Note: the PDK is modified. The flow below ran on ASAP7 with modified .lib files, in which the cells' delays, pin capacitances and power were randomly rescaled. The results are therefore not those of the original ASAP7. The other PDK files (.lef, .gds, wire RC) are unchanged.

### src/rtl/switch_debouncer.sv
// switch_debouncer: synchronises raw slide-switch levels into the clk domain,
// rejects contact bounce with a per-bit stability counter, and emits a clean
// switch vector plus registered one-cycle rise/fall/any_change pulses.
module switch_debouncer #(
  parameter int WIDTH         = 8,
  parameter int STABLE_CYCLES = 1000000
) (
  input  logic             clk,
  input  logic             reset,
  input  logic [WIDTH-1:0] sw_raw,
  output logic [WIDTH-1:0] sw_db,
  output logic [WIDTH-1:0] rise,
  output logic [WIDTH-1:0] fall,
  output logic             any_change
);

  // Counter only needs to reach STABLE_CYCLES-1, which always fits in clog2 bits.
  localparam int             CNT_W   = $clog2(STABLE_CYCLES);
  localparam logic [CNT_W-1:0] CNT_MAX = CNT_W'(STABLE_CYCLES - 1);

  // Per-channel state: derived from whether the synchronised level disagrees
  // with the debounced output, so no separate state flop is needed.
  localparam logic STABLE   = 1'b0;
  localparam logic SETTLING = 1'b1;

  logic [WIDTH-1:0] s1;
  logic [WIDTH-1:0] s2;
  logic [CNT_W-1:0] cnt [WIDTH];
  logic [WIDTH-1:0] state;
  logic [WIDTH-1:0] done;

  // Two-flop synchroniser; nothing may sit between s1 and s2.
  always_ff @(posedge clk or posedge reset) begin
    if (reset) begin
      s1 <= '0;
      s2 <= '0;
    end else begin
      s1 <= sw_raw;
      s2 <= s1;
    end
  end

  // Decode channel state and detect the edge on which settling completes.
  always_comb begin
    state = '0;
    done  = '0;
    for (int i = 0; i < WIDTH; i++) begin
      state[i] = (s2[i] != sw_db[i]) ? SETTLING : STABLE;
      done[i]  = (state[i] == SETTLING) && (cnt[i] == CNT_MAX);
    end
  end

  // Stability counters: run while settling, clear on bounce-back or completion.
  always_ff @(posedge clk or posedge reset) begin
    if (reset) begin
      for (int i = 0; i < WIDTH; i++) begin
        cnt[i] <= '0;
      end
    end else begin
      for (int i = 0; i < WIDTH; i++) begin
        if (state[i] == STABLE || done[i]) begin
          cnt[i] <= '0;
        end else begin
          cnt[i] <= cnt[i] + CNT_W'(1);
        end
      end
    end
  end

  // Debounced level: a bit adopts the synchronised value only on completion.
  always_ff @(posedge clk or posedge reset) begin
    if (reset) begin
      sw_db <= '0;
    end else begin
      sw_db <= (sw_db & ~done) | (s2 & done);
    end
  end

  // Edge pulses registered alongside the sw_db update, so they cover exactly
  // the cycle after it; polarity of the new level picks rise versus fall.
  always_ff @(posedge clk or posedge reset) begin
    if (reset) begin
      rise       <= '0;
      fall       <= '0;
      any_change <= 1'b0;
    end else begin
      rise       <= done & s2;
      fall       <= done & ~s2;
      any_change <= |done;
    end
  end

endmodule

### config.mk
export PLATFORM = asap7
export DESIGN_NAME = switch_debouncer
export DESIGN_NICKNAME = d
export VERILOG_FILES = /design/src/rtl/switch_debouncer.sv
export SDC_FILE = /design/constraint.sdc
export NUM_CORES = 1
export LEC_CHECK = 0
export ABC_AREA = 0
export BUFFER_PORTS_ARGS = -buffer_cell BUFx2_ASAP7_75t_R
export CAP_MARGIN = 40
export CORE_MARGIN = 0.75
export CORE_UTILIZATION = 35
export CORNER = WC
export CTS_CLUSTER_SIZE = 16
export DETAILED_ROUTE_END_ITERATION = 12
export SYNTH_ARGS = -nofsm -noshare
export SYNTH_HDL_FRONTEND = slang
export SYNTH_SLANG_ARGS = --single-unit
export WC_NLDM_LIB_FILES = /design/modified/asap7sc7p5t_AO_RVT_SS_nldm_211120.lib /design/modified/asap7sc7p5t_INVBUF_RVT_SS_nldm_220122.lib /design/modified/asap7sc7p5t_OA_RVT_SS_nldm_211120.lib /design/modified/asap7sc7p5t_SIMPLE_RVT_SS_nldm_211120.lib /design/modified/asap7sc7p5t_SEQ_RVT_SS_nldm_220123.lib
### constraint.sdc
# times in ps, capacitances in fF
create_clock -name clk -period 4610 [get_ports clk]
set_clock_uncertainty 20 [all_clocks]
set_input_delay 1383 -clock clk [delete_from_list [all_inputs] [get_ports clk]]
set_output_delay 1383 -clock clk [all_outputs]
set_load 10 [all_outputs]
### asap7_excerpts/config.mk
# Excerpt of asap7/config.mk
# A value set with ?= is a default, which the design's own settings replace.
export DONT_USE_CELLS          = *x1p*_ASAP7* *xp*_ASAP7*
export DONT_USE_CELLS          += SDF* ICG*
export MIN_ROUTING_LAYER       ?= M2
export MIN_CLK_ROUTING_LAYER   ?= M4
export MAX_ROUTING_LAYER       ?= M7
### asap7_excerpts/tech.lef
# Excerpt of asap7/lef/asap7_tech_1x_201209.lef
LAYER M1
  TYPE ROUTING ;
  DIRECTION VERTICAL ;
  PITCH 0.036 ;
  WIDTH 0.018 ;
END M1
LAYER M2
  TYPE ROUTING ;
  DIRECTION HORIZONTAL ;
  WIDTH 0.018 ;
  PITCH 0.045 0.036 ;
END M2
LAYER M3
  TYPE ROUTING ;
  DIRECTION VERTICAL ;
  PITCH 0.036 ;
  WIDTH 0.018 ;
END M3
LAYER M4
  TYPE ROUTING ;
  DIRECTION HORIZONTAL ;
  PITCH 0.048 ;
  WIDTH 0.024 ;
END M4
LAYER M5
  TYPE ROUTING ;
  DIRECTION VERTICAL ;
  PITCH 0.048 ;
  WIDTH 0.024 ;
END M5
LAYER M6
  TYPE ROUTING ;
  DIRECTION HORIZONTAL ;
  PITCH 0.064 ;
  WIDTH 0.032 ;
END M6
LAYER M7
  TYPE ROUTING ;
  DIRECTION VERTICAL ;
  PITCH 0.064 ;
  WIDTH 0.032 ;
  TYPE ROUTING ;
  DIRECTION VERTICAL ;
END M7
# Excerpt of asap7/lef/asap7sc7p5t_28_R_1x_220121a.lef
SITE asap7sc7p5t
  CLASS CORE ;
  SIZE 0.054 BY 0.270 ;
END asap7sc7p5t
### asap7_excerpts/setRC.tcl
# Excerpt of asap7/setRC.tcl
# Resistance in kohm and capacitance in fF, per um of wire. Final timing uses extracted values instead.
set_layer_rc -layer M2 -resistance 4.62311E-02 -capacitance 1.84542E-01
set_layer_rc -layer M3 -resistance 3.63251E-02 -capacitance 1.53955E-01
set_layer_rc -layer M4 -resistance 2.03083E-02 -capacitance 1.89434E-01
set_layer_rc -layer M5 -resistance 1.93005E-02 -capacitance 1.71593E-01
set_layer_rc -layer M6 -resistance 1.18619E-02 -capacitance 1.76146E-01
set_layer_rc -layer M7 -resistance 1.25311E-02 -capacitance 1.47030E-01
set_wire_rc -signal -resistance 3.23151E-02 -capacitance 1.73323E-01
set_wire_rc -clock -resistance 5.13971E-02 -capacitance 1.44549E-01
### asap7_excerpts/modified/cells.lib
/* modified .lib (not the original values) */
/* An excerpt, not the whole library; the values are the modified ones that the flow read. Cells:
   for some kinds of gate, the type with the most instances after synthesis of the first run. It
   also covers part of the worst setup path after synthesis of the first run. Some of that path's
   arcs have their delay table, with only the index points near the path's slews and loads. The
   other tables are samples, cut to their first index points. Units and nominal conditions, the same
   in each file, are given once. Other cells, attributes and tables are omitted. */
/* /design/modified/asap7sc7p5t_AO_RVT_SS_nldm_211120.lib (modified) */
library (asap7sc7p5t_AO_RVT_SS_nldm_211120) {
  delay_model : table_lookup;
  capacitive_load_unit (1,ff);
  leakage_power_unit : "1pW";
  time_unit : "1ps";
  voltage_unit : "1V";
  input_threshold_pct_fall : 50;
  input_threshold_pct_rise : 50;
  nom_voltage : 0.63;
  output_threshold_pct_fall : 50;
  output_threshold_pct_rise : 50;
  slew_lower_threshold_pct_fall : 10;
  slew_lower_threshold_pct_rise : 10;
  slew_upper_threshold_pct_fall : 90;
  slew_upper_threshold_pct_rise : 90;
  lu_table_template (delay_template_7x7_x1) {
    variable_1 : input_net_transition;
    variable_2 : total_output_net_capacitance;
  }
  cell (AOI21x1_ASAP7_75t_R) {
    area : 0.11664;
    leakage_power () {
      value : 2152.44;
    }
    pin (Y) {
      direction : output;
      function : "(!A1 * !B) + (!A2 * !B)";
      timing () {
        related_pin : "A1";
        timing_sense : negative_unate;
        timing_type : combinational;
        cell_rise (delay_template_7x7_x1) {
          index_1 ("5, 10");
          index_2 ("0.36, 0.72");
          values ( \
            "9.39471, 11.3121", \
            "10.3221, 12.2534" \
          );
        }
      }
    }
    pin (A1) {
      direction : input;
      capacitance : 1.22505;
    }
    pin (A2) {
      direction : input;
      capacitance : 1.05357;
    }
    pin (B) {
      direction : input;
      capacitance : 1.26896;
    }
  }
}
/* /design/modified/asap7sc7p5t_INVBUF_RVT_SS_nldm_220122.lib (modified) */
library (asap7sc7p5t_INVBUF_RVT_SS_nldm_211120) {
  lu_table_template (delay_template_7x7_x1) {
    variable_1 : input_net_transition;
    variable_2 : total_output_net_capacitance;
  }
  cell (BUFx2_ASAP7_75t_R) {
    area : 0.0729;
    leakage_power () {
      value : 1169.26;
    }
    pin (Y) {
      direction : output;
      function : "A";
      timing () {
        related_pin : "A";
        timing_sense : positive_unate;
        timing_type : combinational;
        cell_rise (delay_template_7x7_x1) {
          index_1 ("5, 10, 20");
          index_2 ("1.44, 2.88, 5.76");
          values ( \
            "34.414, 41.8838, 55.5052", \
            "37.0889, 44.5921, 58.0734", \
            "42.1548, 49.5903, 63.2243" \
          );
        }
      }
    }
    pin (A) {
      direction : input;
      capacitance : 0.73949;
    }
  }
  cell (INVx1_ASAP7_75t_R) {
    area : 0.04374;
    leakage_power () {
      value : 678.872;
    }
    pin (Y) {
      direction : output;
      function : "!A";
      timing () {
        related_pin : "A";
        timing_sense : negative_unate;
        timing_type : combinational;
        cell_rise (delay_template_7x7_x1) {
          index_1 ("80, 160, 320");
          index_2 ("5.76, 11.52");
          values ( \
            "76.887, 116.982", \
            "104.881, 150.251", \
            "142.049, 205.333" \
          );
        }
      }
    }
    pin (A) {
      direction : input;
      capacitance : 0.798697;
    }
  }
}
/* /design/modified/asap7sc7p5t_OA_RVT_SS_nldm_211120.lib (modified) */
library (asap7sc7p5t_OA_RVT_SS_nldm_211120) {
  lu_table_template (delay_template_7x7_x1) {
    variable_1 : input_net_transition;
    variable_2 : total_output_net_capacitance;
  }
  cell (OAI21x1_ASAP7_75t_R) {
    area : 0.11664;
    leakage_power () {
      value : 2138.32;
    }
    pin (Y) {
      direction : output;
      function : "(!A1 * !A2) + (!B)";
      timing () {
        related_pin : "A1";
        timing_sense : negative_unate;
        timing_type : combinational;
        cell_rise (delay_template_7x7_x1) {
          index_1 ("5, 10, 20");
          index_2 ("0.72, 1.44");
          values ( \
            "13.6009, 17.8095", \
            "14.8706, 19.0592", \
            "17.5936, 21.7927" \
          );
        }
      }
    }
    pin (A1) {
      direction : input;
      capacitance : 1.33671;
    }
    pin (A2) {
      direction : input;
      capacitance : 1.13668;
    }
    pin (B) {
      direction : input;
      capacitance : 1.51783;
    }
  }
}
/* /design/modified/asap7sc7p5t_SIMPLE_RVT_SS_nldm_211120.lib (modified) */
library (asap7sc7p5t_SIMPLE_RVT_SS_nldm_211120) {
  lu_table_template (delay_template_7x7_x1) {
    variable_1 : input_net_transition;
    variable_2 : total_output_net_capacitance;
  }
  power_lut_template (power_template_7x7_x1) {
    variable_1 : input_transition_time;
    variable_2 : total_output_net_capacitance;
  }
  cell (AND3x1_ASAP7_75t_R) {
    area : 0.08748;
    leakage_power () {
      value : 1990.3;
    }
    pin (Y) {
      direction : output;
      function : "(A * B * C)";
      timing () {
        related_pin : "A";
        timing_sense : positive_unate;
        timing_type : combinational;
        cell_rise (delay_template_7x7_x1) {
          index_1 ("5, 10");
          index_2 ("0.72, 1.44, 2.88");
          values ( \
            "29.4503, 34.8078, 44.1021", \
            "30.562, 35.8879, 45.2088" \
          );
        }
      }
      internal_power () {
        related_pin : "C";
        rise_power (power_template_7x7_x1) {
          index_1 ("5, 10");
          index_2 ("0.72, 1.44, 2.88");
          values ( \
            "0.0928866, 0.0963384, 0.0998875", \
            "0.0906699, 0.0940449, 0.0975905" \
          );
        }
      }
    }
    pin (A) {
      direction : input;
      capacitance : 0.746188;
    }
    pin (B) {
      direction : input;
      capacitance : 0.695141;
    }
    pin (C) {
      direction : input;
      capacitance : 0.694066;
    }
  }
  cell (NAND2x1_ASAP7_75t_R) {
    area : 0.08748;
    leakage_power () {
      value : 1172.88;
    }
    pin (Y) {
      direction : output;
      function : "(!A) + (!B)";
      timing () {
        related_pin : "A";
        timing_sense : negative_unate;
        timing_type : combinational;
        cell_rise (delay_template_7x7_x1) {
          index_1 ("5, 10");
          index_2 ("0.72, 1.44");
          values ( \
            "13.2847, 17.497", \
            "14.7439, 18.9924" \
          );
        }
      }
      internal_power () {
        related_pin : "B";
        rise_power (power_template_7x7_x1) {
          index_1 ("5, 10, 20");
          index_2 ("0.72, 1.44");
          values ( \
            "0.247734, 0.255483", \
            "0.23756, 0.247262", \
            "0.229659, 0.234893" \
          );
        }
      }
    }
    pin (A) {
      direction : input;
      capacitance : 1.17462;
    }
    pin (B) {
      direction : input;
      capacitance : 1.17404;
    }
  }
  cell (NOR2x1_ASAP7_75t_R) {
    area : 0.08748;
    leakage_power () {
      value : 797.993;
    }
    pin (Y) {
      direction : output;
      function : "(!A * !B)";
      timing () {
        related_pin : "A";
        timing_sense : negative_unate;
        timing_type : combinational;
        cell_rise (delay_template_7x7_x1) {
          index_1 ("5, 10");
          index_2 ("0.72, 1.44, 2.88");
          values ( \
            "19.2437, 25.6608, 38.355", \
            "21.496, 27.9607, 40.7071" \
          );
        }
      }
    }
    pin (A) {
      direction : input;
      capacitance : 0.911999;
    }
    pin (B) {
      direction : input;
      capacitance : 0.926984;
    }
  }
  cell (OR3x1_ASAP7_75t_R) {
    area : 0.08748;
    leakage_power () {
      value : 1574.28;
    }
    pin (Y) {
      direction : output;
      function : "(A) + (B) + (C)";
      timing () {
        related_pin : "A";
        timing_sense : positive_unate;
        timing_type : combinational;
        cell_rise (delay_template_7x7_x1) {
          index_1 ("5, 10, 20");
          index_2 ("0.72, 1.44, 2.88");
          values ( \
            "28.2987, 35.4677, 49.2052", \
            "30.8641, 38.0684, 51.8706", \
            "35.9803, 43.1464, 56.7917" \
          );
        }
      }
    }
    pin (A) {
      direction : input;
      capacitance : 0.768851;
    }
    pin (B) {
      direction : input;
      capacitance : 0.715264;
    }
    pin (C) {
      direction : input;
      capacitance : 0.715994;
    }
  }
  cell (TIEHIx1_ASAP7_75t_R) {
    area : 0.04374;
    leakage_power () {
      value : 0.970527;
    }
    pin (H) {
      direction : output;
      function : "1";
    }
  }
  cell (XOR2x2_ASAP7_75t_R) {
    area : 0.16038;
    leakage_power () {
      value : 2962.38;
    }
    pin (Y) {
      direction : output;
      function : "(A * !B) + (!A * B)";
      timing () {
        related_pin : "A";
        timing_sense : positive_unate;
        timing_type : combinational;
        when : "!B";
        cell_rise (delay_template_7x7_x1) {
          index_1 ("5, 10, 20");
          index_2 ("1.44, 2.88, 5.76");
          values ( \
            "28.185, 33.3946, 42.3707", \
            "29.4278, 34.6263, 43.596", \
            "31.5687, 36.767, 45.7222" \
          );
        }
      }
    }
    pin (A) {
      direction : input;
      capacitance : 1.02518;
    }
    pin (B) {
      direction : input;
      capacitance : 1.0904;
    }
  }
}
/* /design/modified/asap7sc7p5t_SEQ_RVT_SS_nldm_220123.lib (modified) */
library (asap7sc7p5t_SEQ_RVT_SS_nldm_220123) {
  lu_table_template (delay_template_7x7) {
    variable_1 : input_net_transition;
    variable_2 : total_output_net_capacitance;
  }
  power_lut_template (passive_power_template_7x1) {
    variable_1 : input_transition_time;
  }
  cell (DFFASRHQNx1_ASAP7_75t_R) {
    area : 0.37908;
    leakage_power () {
      value : 3724.08;
    }
    pin (QN) {
      direction : output;
      function : "IQN";
      timing () {
        related_pin : "CLK";
        timing_sense : non_unate;
        timing_type : rising_edge;
        cell_fall (delay_template_7x7) {
          index_1 ("5, 10");
          index_2 ("1.44, 2.88, 5.76");
          values ( \
            "130.96, 151.685, 181.688", \
            "133.665, 154.395, 184.378" \
          );
        }
      }
    }
    pin (CLK) {
      direction : input;
      capacitance : 0.572856;
      internal_power () {
        when : "(!D * !RESETN * !SETN * !QN)";
        rise_power (passive_power_template_7x1) {
          index_1 ("5, 10, 20");
          values ( \
            "0.23774, 0.23598, 0.233191" \
          );
        }
      }
    }
    pin (D) {
      direction : input;
      capacitance : 0.696711;
    }
    pin (RESETN) {
      direction : input;
      capacitance : 0.929313;
    }
    pin (SETN) {
      direction : input;
      capacitance : 1.35486;
    }
    ff (IQN,IQNN) {
      clear : "!SETN";
      clocked_on : "CLK";
      next_state : "!D";
      preset : "!RESETN";
    }
  }
}
# results with the modified .lib
# Cells and area after synthesis of the first run, for the excerpt's cell types
synth_cell_usage:
  columns: ["cell", "n", "total_area_um2"]
  rows:
  - ["DFFASRHQNx1", 201, 76.195]
  - ["AND3x1", 138, 12.072]
  - ["NAND2x1", 103, 9.010]
  - ["INVx1", 70, 3.062]
  - ["OR3x1", 61, 5.336]
  - ["XOR2x2", 28, 4.491]
  - ["OAI21x1", 27, 3.149]
  - ["NOR2x1", 22, 1.925]
  - ["BUFx2", 13, 0.948]
  - ["AOI21x1", 5, 0.583]
  - ["TIEHIx1", 1, 0.044]
  - ["types not in the excerpt (16)", 204, 21.374]
  - ["total", 873, 138.189]

# Worst setup path after synthesis of the first run, arc by arc
# No wires, ideal clock.
synth_launch:
  path_type: "register to output"
  launch_clock_arrival_ps: 0.0
synth_arcs:
  columns: ["cell", "pins", "edges", "input_slew_ps", "fanout", "load_fF", "arc_delay_ps"]
  rows:
  - ["DFFASRHQNx1", "CLK to QN", "rise to fall", 0.0, 4, 4.14, 162.1]
  - ["INVx1", "A to Y", "fall to rise", 104.9, 1, 10.00, 116.3]
synth_capture:
  arrival_time_ps: 278.4
  required_ps: 3207.0
  slack_ps: 2928.6

# results with the modified .lib
==> reports/metrics.cfg, run 1 <==
[status]
status = finished, final reports clean

[cts]
htree_levels = 1
postCtsSetupBuffers = 0
clock_sinks = 201
cts-resized-gates = 0
tritoncts = done
clockBufferDepth = 3
clock_latency_ps = 234
cts_made_buffers = 22
clk_pin_slew_worst_paths_ps = 42
cts-root-buf = BUFx4
hold_buffers = 0

[floorplanning]
core_area_um2 = 391
start_util_pct = 35.4
die-area_um2 = 457
die_y_um = 21.4
fp-row-count = 73
ios = 35
die_w_um = 21.4

[timing]
max_freq_mhz = 512
period_minus_slack_ps = 1954
rsz0062_at_grt = no
worst_pin_slew_ps = 261
finalSetupViolations = 0
fin_crit_sh_pct = 42.4
finalHoldViolCount = 0
relSlewSlack_pct = 18.4
tns_ps = 0
drv_slew = 0

[critical_path]
critPathMaxStageDelay_ps = 186
path_class = reg2out
crit_slowest_cell = DFFASRHQNx1
critical_path_required_ps = 3207
path_delay_family = flip-flops
crit_arrival_ps = 551
critPathBufInv = 2
worst_setup_path_end_kind = output port
crit_path_max_fanout = 4
path_cells = INVx1 -> BUFx2
start_kind = flip-flop

[global_route]
grt_pass1_wl_um = 3730
grt_use_total_pct = 5.95
grt_max_degree = 79
grt_pass1_vias = 7878
overflow = 0

[yosys]
syn_area_um2 = 138
netlist.area_leader.share_pct = 55.1
synth_commonest_cells = 201 x DFFASRHQNx1, 138 x AND3x1, 103 x NAND2x1
synth_flop_cell = DFFASRHQNx1
ys_seq_area_share_pct = 55.1
synth.area.top_cells = DFFASRHQNx1 55%, AND3x1 8.7%, NAND2x1 6.5%
synth_most_common_cell = DFFASRHQNx1
ys_ff_latch = 201
ys_warn_count = 1
synthDistinctLibCells = 27
synth_top_area_cell = DFFASRHQNx1
synth.avg_cell_area_um2 = 0.158
postSynth.asyncResetShare_pct = 100
synthCells = 873

[layout]
multiInputGateArea_um2 = 57.6
drive_above_1_share_pct = 18.3
regArea_um2 = 76.2
fin_area_um2 = 159
nFillCells = 1920
final_core_util_pct = 40.7
insertedDiodeCount = 0
syn2layout_area_growth_pct = 15.0
final_nets = 1129
layout.cells.non_filler = 1280

[routing]
wl_um = 2260
wire_per_inst_um = 1.76
route.detailed.drc = 0
drt_pass1_iterations = 4
vias = 8797
routed_via_density = 6.87
drt_iter0_markers = 282
antenna_left = 0

[place]
globalplace.congestion = 0.534
postPlaceCellArea_um2 = 153
port_buffers = 34
dp_hpwl_um = 1510
dp.cells = 1241

[pwr]
p_leak_uw = 1.55
power_density_nw_per_um2 = 462
max-vdd-ir-drop_v = 0.000153

[min_path]
hp-class = reg2reg

[run]
cap_violations = 0

==> cell type report <==
cell class / instances / area share, %
sequential: 201 / 48.0
multi-input combinational: 584 / 36.2
tie: 201 / 5.53
clock buffer: 38 / 3.63
tap: 146 / 2.68
inverter: 70 / 1.95
timing repair buffer: 39 / 1.93
clock inverter: 1 / 0.0642
==> cells by family (layout without fill, tap and decap cells) <==
group,count (synthesis),in the layout,synth area share (%)
AOI/OAI and AO/OA,44,44,3.61
xor gates and xnor gates,39,39,4.53
and+or+nand+nor,501,501,33.5
DFF,201,201,55.1
other,1,201,0.0317
buffers and inverters,87,148,3.15
==> worst register-to-register path, stage by stage (launching register included) <==
cell and delay (ps):
DFFASRHQNx1 194, OR5x1 189, OR5x2 190, OR5x1 154
XOR2x2 60, AND2x2 27
==> routing by layer <==
metal	wire [µm]	global-route usage [%]
M4	129	1.10
M6	0	0
M7	0	0
M3	1100	11.7
M2	971	14.9
M5	59	1.58
==> final timing paths <==
path	from	end	slack (ps)	depth (start not counted)
setup / recovery	sw_db[3]	sw_db[3]	2656	2
hold / removal	s1[2]	s2[2]	77	1
setup reg to reg	cnt[120]	cnt[137]	3736	5
hold reg to reg	s1[2]	s2[2]	77	1
max in group asynchronous	reset	fall[6]	2749	5
min in group asynchronous	reset	s1[3]	1157	2
==> per-stage QoR <==
stage / power (µW) / hold slack (ps) / setup slack [ps]
after CTS: 74.3 / 79.2 / 2641
after global routing: 76.0 / 84.6 / 2624
after floorplan: 33.8 / 83.0 / 1749
final: 73.4 / 77.2 / 2656
after global placement: 34.4 / 83.1 / 2521
after detailed placement: 34.4 / 84.7 / 2522
==> state kept, by name (all words and copies together), names as in the netlist <==
register / count
rise: 8
s1: 8
cnt: 160
any_change: 1
sw_db: 8
s2: 8
fall: 8
==> cell usage in the layout (no fill, tap or decap), drive strengths merged <==
cell	Yosys	routed
AND2	35	35
OAI21	27	27
OR5	27	27
AO21	4	4
AND3	139	139
AND5	5	5
AND4	18	18
XNOR2	11	11
NAND2	103	103
AOI21	5	5
TIEHI	1	201
XOR2	28	28
OA21	2	2
BUF	17	77
NOR3	4	4
OR3	61	61
DFFASRHQN	201	201
INV	70	71
NAND3	6	6
OR4	38	38
NOR2	22	22
OR2	43	43
OA211	6	6
==> report_power, final <==
part           switching [µW]  leakage [µW]  total (µW)  internal, µW
clock                    17.2        0.0673        39.9          22.6
combinational            3.26          1.14        5.83          1.44
sequential              0.816         0.351        27.7          26.5
Note: power is estimated with default switching activity, not from simulation.
==> inputs of run 2 (changes only) <==
Settings changed: ABC_AREA 0 to 1.
Clock period 4610 ps to 1740 ps, I/O delays scaled along.
# results with the modified .lib
==> run 2 against run 1 <==
Compared with the run above: via count is 11% higher; non-clock buffer count is 2 lower; power grew to 2.6 times the previous value; worst setup slack worse by 2000 ps; sequential share of layout area is 6.0 points lower; core utilization is 1.2 points lower; critical path depth stayed put; routed wire length is 14% higher; synthesized cell count is 27% higher; worst hold slack better by 5.4 ps; global-route usage is 0.094 points lower; largest cell class unchanged.
==> reports/metrics.cfg, run 2 <==
[floorplanning]
die_w_um = 23.1
core_area_um2 = 460
ios = 35
fp-row-count = 79
start_util_pct = 35.5
die-area_um2 = 534
die_y_um = 23.1

[critical_path]
critPathBufInv = 2
path_cells = INVx2 -> BUFx2
start_kind = flip-flop
worst_setup_path_end_kind = output port
critical_path_required_ps = 1198
path_class = reg2out
path_delay_family = flip-flops
crit_path_max_fanout = 3
crit_arrival_ps = 504
crit_slowest_cell = DFFASRHQNx1
critPathMaxStageDelay_ps = 178

[status]
status = finished, final reports clean

[layout]
final_nets = 1350
insertedDiodeCount = 0
fin_area_um2 = 181
layout_common_cells = 201 x DFFASRHQNx1, 201 x TIEHIx1, 170 x INVx1
largest_reg_flops = 160
layout.cells.non_filler = 1498
syn2layout_area_growth_pct = 11.1
drive_above_1_share_pct = 18.5
top_register = cnt

[timing]
fin_crit_sh_pct = 60.1
finalSetupViolations = 0
tns_ps = 0
max_freq_mhz = 956
drv_slew = 0
relSlewSlack_pct = 22.6
hold_ws_ps = 82.6
worst_pin_slew_ps = 248
finalHoldViolCount = 0
rsz0062_at_grt = no
period_minus_slack_ps = 1046
setup_ws_ps = 694

[yosys]
synthDistinctLibCells = 35
postSynth.asyncResetShare_pct = 100
synth.avg_cell_area_um2 = 0.147
ys_ff_latch = 201
ys_seq_area_share_pct = 46.7
synth_top_area_cell = DFFASRHQNx1
syn_area_um2 = 163
synth.area.top_cells = DFFASRHQNx1 47%, AND3x1 6.4%, XOR2x2 6.1%
netlist.area_leader.share_pct = 46.7
synthCells = 1110
ys_warn_count = 1
synth_commonest_cells = 201 x DFFASRHQNx1, 171 x INVx1, 119 x AND3x1
synth_most_common_cell = DFFASRHQNx1
synth_flop_cell = DFFASRHQNx1

[cts]
cts_made_buffers = 16
clock_sinks = 201
hold_buffers = 0
htree_levels = 1
clk_pin_slew_worst_paths_ps = 33
postCtsSetupBuffers = 0
clockBufferDepth = 3
cts-root-buf = BUFx8
tritoncts = done
cts-resized-gates = 0
clock_latency_ps = 196

[min_path]
hp-class = reg2reg

[place]
globalplace.congestion = 0.544
pre_cts_ws_ps = 872
dp.cells = 1480
port_buffers = 34
postPlaceCellArea_um2 = 176
dp_hpwl_um = 1830

[global_route]
grt_pass1_wl_um = 4280
grt_max_degree = 81
overflow = 0
grt_pass1_vias = 9090
grt_use_total_pct = 5.86

[routing]
drt_pass1_iterations = 3
wl_um = 2580
route.detailed.drc = 0
wire_per_inst_um = 1.72
antenna_left = 0
drt_iter0_markers = 276
routed_via_density = 6.49
vias = 9726

[pwr]
p_leak_uw = 1.77
max-vdd-ir-drop_v = 0.000926
power_density_nw_per_um2 = 1070

[run]
cap_violations = 0

[run 2: cell types whose count changed in the layout (fill, tap and decap cells not counted), sizes merged, moves of 25 or more]
cell / before / now
OAI21: 27 / 1
OR5: 27 / 0
AO21: 4 / 60
INV: 71 / 175
OR4: 38 / 0
OR2: 43 / 3
NAND3: 6 / 31
OR3: 61 / 0
NOR2: 22 / 113
XOR2: 28 / 62
AOI21: 5 / 60
AND2: 35 / 87
[run 2: layout make-up]
type,count,area (µm²)
tie cells,201,8.79
clock inverters,1,0.102
inverters,174,7.74
flip-flops and latches,201,76.2
multi-input cells,709,76.2
clock buffers,17,5.02
well taps,158,4.61
repair buffers,37,2.87
fillers,2216,278
[run 2: worst paths after layout]
kind / start / endpoint / slack [ps] / depth (start not counted)
max in group asynchronous: reset / cnt[53] / 1032 / 3
max: sw_db[7] / sw_db[7] / 694 / 2
min reg2reg: s1[1] / s2[1] / 83 / 1
max reg2reg: cnt[40] / cnt[48] / 1055 / 8
min in group asynchronous: reset / rise[1] / 335 / 2
min: s1[1] / s2[1] / 83 / 1
[run 2: routing by layer]
metal  track usage (%)  up-vias  wire (µm)
M1                   -     3810          -
M2                14.6     5591       1120
M3                11.8      292       1270
M4                1.34       33        145
M5               0.821        0         42
M6                   0        0          0
M7                   0        -          0
[run 2: kinds of logic (layout without fill, tap and decap cells)]
kind of cell	after synthesis	after routing	synth area share [%]
simple gates	492	492	29.5
buf+inv	199	229	6.69
compound gates	152	152	10.8
flops	201	201	46.7
other cells	1	201	0.0268
xor+xnor	65	65	6.38
[run 2: through the flow]
stage | util (%) | power [µW]
floorplan | - | 88.8
global placement | 38.4 | 89.6
detailed placement | 38.4 | 89.7
CTS | 39.5 | 196
global route | 39.5 | 200
finish | 39.5 | 194
[run 2: worst reg2reg max path, stage by stage, from the launching register on]
cell,delay [ps]
DFFASRHQNx1,164
NOR2x2,64
AND2x2,51
NAND2x1,23
NOR2x2,41
NAND2x1,79
NAND2x1,110
INVx1,52
AND2x2,38
[run 2: report_power, final]
group,switching (µW),internal [µW]
clock,47.5,58.8
sequential,1.66,70.5
combinational,9.98,3.77
total,59.1,133
